<file path="config.mk">
export PLATFORM = asap7
export DESIGN_NAME = fwd_ctrl
export DESIGN_NICKNAME = d
export VERILOG_FILES = /design/src/rtl/fwd_pkg.sv /design/src/rtl/fwd_sel.sv /design/src/rtl/fwd_ctrl.sv
export SDC_FILE = /design/constraint.sdc
export NUM_CORES = 1
export LEC_CHECK = 0
export BUFFER_PORTS_ARGS = -buffer_cell BUFx2_ASAP7_75t_R
export CORE_AREA = 1 1 6.9 7.1
export CORNER = BC
export CTS_CLUSTER_SIZE = 24
export DETAILED_ROUTE_END_ITERATION = 8
export DIE_AREA = 0 0 7.9 8.1
export GPL_ROUTABILITY_DRIVEN = 0
export GPL_TIMING_DRIVEN = 0
export PLACE_DENSITY = 0.63
export REMOVE_ABC_BUFFERS = 1
export SYNTH_ARGS = -nofsm -noshare
export SYNTH_HDL_FRONTEND = slang
export SYNTH_SLANG_ARGS = --single-unit
</file>
<file path="constraint.sdc">
# times in ps, capacitances in fF
create_clock -name clk -period 440 [get_ports clk]
set_input_delay 44 -clock clk [delete_from_list [all_inputs] [get_ports clk]]
set_output_delay 44 -clock clk [all_outputs]
set_load 5 [all_outputs]
</file>
<file path="src/rtl/fwd_pkg.sv">
// Shared types and constants for the forwarding/hazard controller.
// Optional statistics counters in fwd_ctrl are enabled by FWD_CTRL_STATS_EN.
`timescale 1ns/1ps
package fwd_pkg;

    // Register-index width: 8 architectural registers, r0 hardwired to zero
    localparam int REG_BITS = 3;

    // Forwarding mux select codes
    localparam logic [1:0] FWD_BASE = 2'b00;
    localparam logic [1:0] FWD_ALU  = 2'b01;
    localparam logic [1:0] FWD_MEM  = 2'b10;

    // One tracked pipeline slot (EX or MEM)
    typedef struct packed {
        logic                valid;
        logic [REG_BITS-1:0] dest;
        logic                wr;
        logic                load;
    } entry_t;

    typedef enum logic {
        RUN   = 1'b0,
        STALL = 1'b1
    } state_t;

    // A slot only produces a forwardable value if it really writes a non-zero register
    function automatic logic is_producer(input entry_t e);
        return e.valid && e.wr && (e.dest != '0);
    endfunction

endpackage

</file>
<file path="src/rtl/fwd_sel.sv">
// Forwarding select for one source operand: EX (newest) beats MEM, else register file.
`timescale 1ns/1ps
module fwd_sel
    import fwd_pkg::*;
(
    input  logic [REG_BITS-1:0] src,
    input  logic                use_src,
    input  entry_t              ex,
    input  entry_t              mem,
    output logic [1:0]          sel
);

    // Priority compare of the source index against the two in-flight producers
    always_comb begin
        sel = FWD_BASE;
        if (use_src && (src != '0) && is_producer(ex) && (src == ex.dest)) begin
            sel = FWD_ALU;
        end else if (use_src && (src != '0) && is_producer(mem) && (src == mem.dest)) begin
            sel = FWD_MEM;
        end
    end

endmodule

</file>
<file path="src/rtl/fwd_ctrl.sv">
// Forwarding and load-use hazard controller for the 16-bit MIPS pipeline.
// Define FWD_CTRL_STATS_EN to add saturating stat_fwd / stat_stall counters.
`timescale 1ns/1ps
module fwd_ctrl
    import fwd_pkg::*;
(
    input  logic                clk,
    input  logic                rst_n,
    input  logic                id_valid,
    input  logic [REG_BITS-1:0] id_rs,
    input  logic [REG_BITS-1:0] id_rt,
    input  logic                id_use_rs,
    input  logic                id_use_rt,
    input  logic [REG_BITS-1:0] id_dest,
    input  logic                id_wr,
    input  logic                id_load,
    input  logic                hold,
    input  logic                flush,
    output logic                stall,
    output logic [1:0]          fwd_a,
`ifdef FWD_CTRL_STATS_EN
    output logic [15:0]         stat_fwd,
    output logic [15:0]         stat_stall,
`endif
    output logic [1:0]          fwd_b
);

    entry_t     ex_q;
    entry_t     mem_q;
    entry_t     id_entry;
    state_t     state_q;
    logic [1:0] sel_a;
    logic [1:0] sel_b;
    logic       haz;

    fwd_sel u_sel_rs (
        .src     (id_rs),
        .use_src (id_use_rs),
        .ex      (ex_q),
        .mem     (mem_q),
        .sel     (sel_a)
    );

    fwd_sel u_sel_rt (
        .src     (id_rt),
        .use_src (id_use_rt),
        .ex      (ex_q),
        .mem     (mem_q),
        .sel     (sel_b)
    );

    // Load in EX feeding the ID instruction; hold deliberately not part of this path
    always_comb begin
        haz = id_valid && !flush && (state_q == RUN) && is_producer(ex_q) && ex_q.load &&
              ((id_use_rs && (id_rs == ex_q.dest)) || (id_use_rt && (id_rt == ex_q.dest)));
        id_entry.valid = id_valid;
        id_entry.dest  = id_dest;
        id_entry.wr    = id_wr;
        id_entry.load  = id_load;
    end

    assign stall = haz;

    // Pipeline slot tracking, registered selects and the RUN/STALL machine
    always_ff @(posedge clk or negedge rst_n) begin
        if (!rst_n) begin
            ex_q    <= '0;
            mem_q   <= '0;
            fwd_a   <= FWD_BASE;
            fwd_b   <= FWD_BASE;
            state_q <= RUN;
        end else if (hold) begin
            ex_q    <= ex_q;
            mem_q   <= mem_q;
            fwd_a   <= fwd_a;
            fwd_b   <= fwd_b;
            state_q <= state_q;
        end else if (flush) begin
            mem_q   <= ex_q;
            ex_q    <= '0;
            fwd_a   <= FWD_BASE;
            fwd_b   <= FWD_BASE;
            state_q <= RUN;
        end else if (haz) begin
            mem_q   <= ex_q;
            ex_q    <= '0;
            fwd_a   <= FWD_BASE;
            fwd_b   <= FWD_BASE;
            state_q <= STALL;
        end else begin
            mem_q   <= ex_q;
            ex_q    <= id_entry;
            fwd_a   <= sel_a;
            fwd_b   <= sel_b;
            state_q <= RUN;
        end
    end

`ifdef FWD_CTRL_STATS_EN
    // Saturating event counters: non-zero select loads and stall edges
    always_ff @(posedge clk or negedge rst_n) begin
        if (!rst_n) begin
            stat_fwd   <= '0;
            stat_stall <= '0;
        end else if (!hold) begin
            if (!flush && !haz && ((sel_a != FWD_BASE) || (sel_b != FWD_BASE)) &&
                (stat_fwd != 16'hFFFF)) begin
                stat_fwd <= stat_fwd + 16'd1;
            end
            if (haz && (stat_stall != 16'hFFFF)) begin
                stat_stall <= stat_stall + 16'd1;
            end
        end
    end
`endif

endmodule

</file>
==> results of run 1 <==
==> state kept, by name (all words and copies together) (netlist names) <==
name,flops
fwd_b,2
state_q,1
fwd_a,2
mem_q,5
ex_q,6
==> final cells by class <==
class | count | area share [%]
Inverter | 17 | 4.16
Tie cell | 16 | 3.92
Sequential cell | 16 | 34.0
Multi-Input combinational cell | 61 | 40.6
Timing Repair Buffer | 22 | 8.98
Tap cell | 44 | 7.18
Clock buffer | 3 | 1.22
==> worst paths after layout <==
kind	start	to	slack, ps
worst min-delay path	rst_n	mem_q[5]	15
worst max register to register	ex_q[4]	ex_q[1]	264
max in group asynchronous	rst_n	mem_q[3]	413
worst max-delay path	ex_q[4]	stall	188
worst min register to register	fwd_a[1]	fwd_a[1]	46
min in group clk	id_dest[2]	ex_q[4]	24
==> cell usage after synthesis, types with 3 or more instances <==
master and count:
AND2x2 3, AND3x1 5, AO32x1 8, BUFx2 3, DFFASRHQNx1 16, INVx1 17
NAND2x1 6, NOR3x1 3, OA21x2 5, OR3x1 5, OR4x1 4, XNOR2x2 6
XOR2x2 6
==> per-layer routing <==
layer / vias up / part of all wire (%) / routed length, um
M1: 396 / - / -
M2: 491 / 35 / 91
M3: 37 / 51 / 131
M4: 15 / 7.8 / 20
M5: 0 / 5.8 / 15
M6: 0 / 0 / 0
M7: - / 0 / 0
==> worst reg2reg max path, stage delays in order, from the launching register on <==
cell	delay, ps
DFFASRHQNx1	55
XNOR2x2	34
OR4x1	29
AO211x2	29
AO32x1	27
==> power by group <==
group          switching, uW  internal, uW
Combinational           14.4          18.2
Clock                   16.3          9.31
Sequential              4.54          41.4
Total                   35.3          68.9
==> cells by family (layout without fill, tap and decap cells) <==
| kind of cell | Yosys count | count (layout) | share of synthesized area (%) |
|---|---|---|---|
| buffers and inverters | 21 | 42 | 7.66 |
| DFF | 16 | 16 | 41.9 |
| AOI/OAI and AO/OA | 19 | 19 | 16.5 |
| and+or+nand+nor | 30 | 30 | 20.3 |
| xor gates and xnor gates | 12 | 12 | 13.3 |
| other | 1 | 16 | 0.302 |
==> through the flow <==
stage	hold slack (ps)	std cells	setup WS [ps]	utilization [%]
6_report	15.3	179	188	51.6
3_5_place_dp	46.6	176	221	50.9
3_3_place_gp	46.3	176	221	50.9
5_1_grt	14.0	179	180	51.6
2_1_floorplan	27.1	110	241	-
4_1_cts	15.6	179	187	51.6
==> flow_summary_export.csv, run 1 <==
group,metric,value,unit
detailed_routing,drt_iter0_markers,21,
critical_path,cp.depth,5,
timing,worstMarginPinSlew,70.9,ps
clock_tree,ctsHtreeMaxLevel,1,
placed_design,postPlaceCellArea,17.6,um2
yosys,syn_area,14.5,um2
global_route,use_m4,2.42,%
critical_path,crit_required,396,ps
critical_path,path_max_fanout,12,
global_route,grt.m3_usage,10.8,%
critical_path,path_buf_inv,2,
finish,layout_commonest_cell,"BUFx2",
run,cap_violations,0,
finish,multi_input_area,7.25,um2
global_route,grt_use_m2,10.3,%
timing,min_period,252,ps
finish,area_growth,23.5,%
placed_design,hpwl,210,um
clock_tree,cts_setup_buffers,0,
floorplanning,die_x,7.90,um
yosys,synth-seq-cells,16,
yosys,yosysSeqAreaShare,41.9,%
clock_tree,clk_latency,32,ps
detailed_routing,viasPerCell,5.25,
critical_path,cp-end-kind,"output port",
global_route,overflow,0,
clock_tree,cts_tree,"built",
floorplanning,ioPinCount,23,
finish,finalNetCount,155,
timing,maxSlewHeadroom,77.9,%
detailed_routing,vias,939,
finish,drive_gt1_share,36.3,%
finish,regArea,6.07,um2
pwr,p_total,104,uW
floorplanning,die_h,8.10,um
clock_tree,hold_buffers,0,
timing,slew_viol_final,0,
yosys,ys.flop_type,"DFFASRHQNx1",
yosys,synth_cell_type_count,22,
pwr,power.density,5840,nW/um2
critical_path,max_stage_delay,55,ps
timing,finalCritPeriodShare,57.3,%
global_route,grt_pass1_vias,985,
detailed_routing,drt-total-wl,258,um
detailed_routing,drc_errors,0,
yosys,syn_inst,99,
global_route,grt_use_total,5.38,%
timing,setup_viol,0,
clock_tree,cts.clk_slew.worst_paths,20,ps
critical_path,critical_path_class,"reg -> out",
yosys,yosysTopAreaCellShare,41.9,%
critical_path,arrival,208,ps
detailed_routing,drtAntennaViolNets,0,
detailed_routing,drt_pre_antenna_iters,2,
pwr,ir_worst_vdd,0.00275,V
pwr,power_leakage,0.00840,uW
timing,fmax,3.97,GHz
critical_path,crit_family,"flip-flops",
critical_path,slowest_stage,"DFFASRHQNx1",
critical_path,critPathLaunchType,"register",
outcome,status,"finished, final reports clean",
critical_path,rr_worst_depth,4,
global_route,grt.busiest_layer,"M3",
yosys,synth_area_leaders,"DFFASRHQNx1 42%, XNOR2x2 6.7%, XOR2x2 6.7%, AO32x1 6.5%, INVx1 5.1%",
timing,rsz0062_at_grt,"false",
floorplanning,start_util,41.7,%
clock_tree,numCtsBuffers,3,
global_route,grt_max_degree,26,
floorplanning,dieArea,64.0,um2
yosys,avgSynthCellArea,0.146,um2
placed_design,port_buffers,22,
finish,final_cell_mix,"25 x BUFx2, 17 x INVx1, 16 x DFFASRHQNx1, 16 x TIEHIx1, 8 x AO32x1",
clock_tree,cts.sinks,16,
yosys,yosys.area.top_type,"DFFASRHQNx1",
critical_path,path_cells,"XNOR2x2 > OR4x1 > AO211x2 > INVx1 > BUFx2",
timing,final.setup.tns,0,ps
yosys,yosysWarningCount,1,
clock_tree,clk_path_buf_depth,2,
finish,antennaDiodeCount,0,
yosys,synthArstFlopShare,100,%
timing,final_hold_viol_count,0,
finish,final_cell_area,17.9,um2
clock_tree,cts_resized,0,
detailed_routing,wl_per_cell,1.44,um
timing,finClkSkew,2.11,ps
min_path,min_path_type,"in -> async",
finish,fillers,220,
clock_tree,root_buffer,"BUFx2",
floorplanning,rows,22,
floorplanning,core,34.6,um2
global_route,grt_pass1_wl,428,um
Power figures use the tool's default switching activity.
==> run 2, diff against run 1 <==
clock period = 235 ps   (was 440 ps; I/O delays follow)
==> run 2 against run 1 <==
Against the previous run: non-clock buffer count up 4; utilization increased by 0.97 points; clock-buffer cell count unchanged; via count grew 3.1%; combinational power increased by 89%; power increased by 88%; die area did not move; sequential share of layout area decreased by 0.63 points; worst setup slack worse by 180 ps; clock power rose by 88%; global-route usage hardly changed; critical endpoint unchanged; largest cell class unchanged.
==> flow_summary_export.csv, run 2 (synthesis results as in run 1) <==
group,metric,value,unit
outcome,status,"finished, final reports clean",
critical_path,reg2reg_setup_slack,51,ps
timing,finClkSkew,2.35,ps
clock_tree,clk_path_buf_depth,2,
finish,largest_register,"ex_q",
critical_path,slowest_stage,"DFFASRHQNx1",
min_path,min_path_type,"in -> reg",
placed_design,port_buffers,22,
timing,final_hold_viol_count,0,
critical_path,path_cells,"XNOR2x2 > OR4x1 > AO211x2 > INVx1 > BUFx2",
floorplanning,die_x,7.90,um
timing,fmax,4.45,GHz
clock_tree,cts.sinks,16,
pwr,p_total,196,uW
critical_path,rr_worst_depth,5,
finish,regArea,6.07,um2
clock_tree,clk_latency,32,ps
critical_path,cp-end-kind,"output port",
detailed_routing,drc_errors,0,
detailed_routing,drt-total-wl,261,um
detailed_routing,drtAntennaViolNets,0,
detailed_routing,drt_iter0_markers,9,
critical_path,arrival,201,ps
critical_path,cp.depth,5,
pwr,power_leakage,0.00892,uW
min_path,whs_endpoint,"ex_q[0]",
clock_tree,numCtsBuffers,3,
critical_path,max_stage_delay,55,ps
finish,final_cell_area,18.2,um2
pwr,p_int,129,uW
floorplanning,start_util,41.7,%
finish,antennaDiodeCount,0,
finish,layout_commonest_cell,"BUFx2",
placed_design,hpwl,210,um
global_route,grt_use_total,5.39,%
timing,rsz0062_at_grt,"false",
floorplanning,die_h,8.10,um
finish,largestRegisters,"ex_q x6, mem_q x5",
critical_path,critical_path_class,"reg -> out",
critical_path,crit_family,"flip-flops",
detailed_routing,wl_m2,93,um
clock_tree,cts_tree,"built",
detailed_routing,dr_wl_m3,133,um
detailed_routing,wl_m4,18,um
detailed_routing,vias,968,
timing,slew_viol_final,0,
clock_tree,cts.clk_slew.worst_paths,20,ps
floorplanning,dieArea,64.0,um2
finish,largest_reg_flops,6,
critical_path,critPathLaunchType,"register",
timing,maxSlewHeadroom,77.4,%
finish,area_growth,25.8,%
placed_design,dpl.cell_count,176,
detailed_routing,viasPerCell,5.29,
global_route,grt_pass1_vias,991,
pwr,clock_power_share,24.6,%
min_path,holdCritStartpoint,"id_load",
min_path,hold_depth,2,
timing,min_period,225,ps
floorplanning,core,34.6,um2
finish,drive_gt1_share,38.1,%
timing,worstMarginPinSlew,72.2,ps
finish,fillers,224,
pwr,ir_worst_vdd,0.00516,V
pwr,switching_share,33.9,%
critical_path,path_max_fanout,7,
global_route,overflow,0,
finish,multi_input_area,7.25,um2
critical_path,regToRegEndpoint,"fwd_b[0]",
detailed_routing,drt_pre_antenna_iters,2,
detailed_routing,wl_per_cell,1.43,um
pwr,power_frac_seq,44.0,%
finish,fin_cells,183,
run,cap_violations,0,
finish,final_cell_mix,"26 x BUFx2, 17 x INVx1, 16 x DFFASRHQNx1, 16 x TIEHIx1, 8 x AO32x1",
timing,timing.hold.ws,3.49,ps
critical_path,path_buf_inv,2,
floorplanning,ioPinCount,23,
timing,setup_viol,0,
global_route,grt_max_degree,26,
critical_path,crit_required,212,ps
timing,finalCritPeriodShare,95.6,%
global_route,grt_pass1_wl,429,um
timing,final.setup.tns,0,ps
pwr,switchingPower,66.4,uW
finish,finalNetCount,159,
clock_tree,ctsHtreeMaxLevel,1,
floorplanning,rows,22,
placed_design,postPlaceCellArea,17.6,um2
pwr,power.density,10800,nW/um2
critical_path,timing.rr.start,"ex_q[3]",
clock_tree,root_buffer,"BUFx2",
pwr,pwr-share-comb,31.4,%
## run 2: changes by cell type in the layout (fill, tap and decap cells not counted)
cell   before  now
BUFx2      25   26
BUFx3       0    3
## run 2: worst reg2reg max path: cells and delay by family (launching register included)
| family | cells | stage delay (ps) |
|---|---|---|
| DFF | 1 | 54 |
| and+or+nand+nor | 1 | 29 |
| AOI/OAI and AO/OA | 2 | 45 |
| buffers and inverters | 1 | 19 |
| xor gates and xnor gates | 1 | 33 |
## run 2: timing repair
action | in CTS | in global routing
setup buffers | 0 | 3
hold buffers | 1 | 0
setup endpoints to repair | 0 | 1
endpoints found under the hold margin | 16 | 0
gates resized for setup | 0 | 0
## run 2: power groups by stage
stage	registers [uW]	clock network, uW	logic [uW]
2_1_floorplan	86.8	0	45.9
3_3_place_gp	88.0	0	60.7
3_5_place_dp	88.2	0	61.4
4_1_cts	86.1	49.6	61.8
5_1_grt	86.5	52.9	64.3
6_report	86.1	48.2	61.5
## run 2: through the flow
step	setup WS [ps]	util [%]
6_report	10.2	52.5
3_3_place_gp	40.5	50.9
4_1_cts	2.91	51.8
5_1_grt	3.86	52.5
2_1_floorplan	56.1	-
3_5_place_dp	40.5	50.9
## run 2: final cells by class
type / count / area share [%]
Multi-Input combinational cell: 61 / 39.8
Sequential cell: 16 / 33.3
Timing Repair Buffer: 26 / 10.7
Tap cell: 44 / 7.05
Inverter: 17 / 4.09
Tie cell: 16 / 3.85
Clock buffer: 3 / 1.20
## run 2: per-layer routing
metal	part of all wire, %	GRT usage [%]	vias up
M2	36	10.3	512
M4	6.9	2.42	15
M5	5.7	2.83	0
M6	0	0	0
M3	51	10.9	37
M7	0	0	-
M1	-	-	404
## run 2: how the worst max path moves through the flow
stage | start | to | slack, ps
6_report | ex_q[4] | stall | 10
5_1_grt | ex_q[4] | stall | 4
4_1_cts | ex_q[4] | stall | 3
3_5_place_dp | ex_q[4] | stall | 40
3_3_place_gp | ex_q[4] | stall | 41
2_1_floorplan | ex_q[3] | stall | 56
==> run 3, diff against run 2 <==
CORE_AREA = 1 1 7.4 7.6   (was 1 1 6.9 7.1)
DIE_AREA = 0 0 8.4 8.6   (was 0 0 7.9 8.1)
SYNTH_HIERARCHICAL = 1   (was unset)
SYNTH_MINIMUM_KEEP_SIZE = 0   (was unset)
==> run 3 against run 2 <==
Against the previous run: worst hold slack improved by 2.9 ps; die area grew 13%; worst setup slack improved by 3.1 ps; highest routed layer unchanged.
==> flow_summary_export.csv, run 3 <==
group,metric,value,unit
finish,largest_register,"ex_q",
finish,layout_commonest_cell,"INVx1",
pwr,ir_worst_vdd,0.00224,V
global_route,overflow,0,
finish,drive_gt1_share,41.9,%
run,cap_violations,0,
timing,final.setup.tns,0,ps
floorplanning,start_util,40.0,%
min_path,min_path_type,"in -> async",
detailed_routing,vias,1210,
timing,maxSlewHeadroom,78.9,%
critical_path,regToRegEndpoint,"fwd_a[1]",
timing,worstMarginPinSlew,67.5,ps
timing,fin_ws,13.4,ps
yosys,syn_inst,126,
placed_design,hpwl,243,um
placed_design,port_buffers,22,
critical_path,crit_required,212,ps
timing,fmax,4.51,GHz
critical_path,timing.rr.start,"ex_q[4]",
finish,fillers,248,
detailed_routing,drc_errors,0,
timing,min_period,222,ps
detailed_routing,viasPerCell,5.63,
pwr,power_leakage,0.0106,uW
finish,antennaDiodeCount,0,
pwr,p_total,205,uW
finish,area_growth,23.8,%
critical_path,rr_worst_depth,7,
detailed_routing,wl_per_cell,1.44,um
critical_path,path_cells,"XNOR2x2 > OR4x1 > AO221x2 > INVx1 > BUFx2",
critical_path,critPathLaunchType,"register",
clock_tree,ctsHtreeMaxLevel,1,
floorplanning,dieArea,72.2,um2
global_route,grt_max_degree,24,
clock_tree,clk_path_buf_depth,2,
yosys,yosysWarningCount,34,
floorplanning,die_h,8.60,um
critical_path,arrival,198,ps
timing,setup_viol,0,
clock_tree,clk_latency,32,ps
timing,finClkSkew,2.62,ps
clock_tree,cts.clk_slew.worst_paths,20,ps
finish,largest_reg_flops,6,
pwr,power.density,10000,nW/um2
timing,rsz0062_at_grt,"false",
critical_path,critical_path_class,"reg -> out",
finish,finalNetCount,187,
timing,finalCritPeriodShare,94.3,%
timing,slew_viol_final,0,
floorplanning,rows,24,
finish,final_cell_area,20.5,um2
critical_path,max_stage_delay,54,ps
clock_tree,root_buffer,"BUFx2",
critical_path,reg2reg_setup_slack,18,ps
yosys,syn_area,16.5,um2
clock_tree,numCtsBuffers,3,
critical_path,path_max_fanout,5,
global_route,grt_pass1_vias,1164,
finish,multi_input_area,8.82,um2
floorplanning,die_x,8.40,um
critical_path,crit_start,"ex_q[4]",
critical_path,slowest_stage,"DFFASRHQNx1",
clock_tree,cts_tree,"built",
placed_design,place_ws,19.0,ps
detailed_routing,drt_iter0_markers,48,
yosys,avgSynthCellArea,0.131,um2
finish,final_cell_mix,"30 x INVx1, 26 x BUFx2, 16 x DFFASRHQNx1, 16 x TIEHIx1, 12 x NAND2x1",
clock_tree,cts.sinks,16,
detailed_routing,drtAntennaViolNets,0,
placed_design,postPlaceCellArea,19.9,um2
timing,final_hold_viol_count,0,
detailed_routing,drt_pre_antenna_iters,2,
floorplanning,core,41.3,um2
detailed_routing,drt-total-wl,309,um
global_route,grt_use_total,5.65,%
finish,largestRegisters,"ex_q x6, mem_q x5",
outcome,status,"finished, final reports clean",
global_route,grt_pass1_wl,516,um
floorplanning,ioPinCount,23,
finish,regArea,6.07,um2
critical_path,cp-end-kind,"output port",
[run 3: report_power, final]
part	switching [uW]	internal [uW]	total, uW	leakage (uW)
Sequential	5.58	77.6	83.1	0.00174
Combinational	34.6	39.0	73.6	0.00876
Clock	30.7	17.4	48.2	0.000130
Total	70.9	134	205	0.0106
[run 3: final cells by class]
| cell class | instances | share of cell area (%) |
|---|---|---|
| multi-input combinational | 76 | 43.1 |
| sequential | 16 | 29.7 |
| timing repair buffer | 26 | 9.48 |
| tap | 48 | 6.84 |
| inverter | 30 | 6.41 |
| tie | 16 | 3.42 |
| clock buffer | 3 | 1.07 |
[run 3: how the worst max path moves through the flow]
stage               end  slack, ps  cells after the start
3_5_place_dp   fwd_a[1]         19                      7
4_1_cts           stall          3                      5
2_1_floorplan  fwd_a[1]         35                      7
5_1_grt           stall          7                      5
6_report          stall         13                      5
3_3_place_gp   fwd_a[1]         21                      7
[run 3: worst max-delay path, delay by kind of cell, from the launching register on]
kind	cells	cell delay, ps
AO/OA/AOI/OAI	1	31
flip-flops	1	54
AND/OR/NAND/NOR	1	25
buffers and inverters	2	27
XOR/XNOR	1	29
[run 3: what timing repair did]
action / in CTS / in global routing
gates resized for setup: 1 / 0
setup buffers: 0 / 3
hold buffers: 1 / 0
endpoints found under the hold margin: 16 / 0
setup endpoints to repair: 1 / 1
pin swaps: 0 / 1
[run 3: metrics by stage]
step / hold WS (ps) / util (%) / cells
finish: 6.36 / 49.5 / 215
global route: 5.59 / 49.5 / 215
CTS: 6.31 / 48.9 / 212
detailed placement: 29.9 / 48.2 / 208
global placement: 30.1 / 48.2 / 208
floorplan: 6.60 / - / 138
[run 3: per-layer routing]
| metal | up-vias | share of wire, % | wire, um | global-route usage (%) |
|---|---|---|---|---|
| M3 | 49 | 49 | 150 | 11.1 |
| M6 | 0 | 0 | 0 | 0 |
| M1 | 486 | - | - | - |
| M4 | 16 | 5.5 | 17 | 1.30 |
| M2 | 659 | 39 | 119 | 11.9 |
| M5 | 0 | 7.1 | 22 | 3.27 |
| M7 | - | 0 | 0 | 0 |
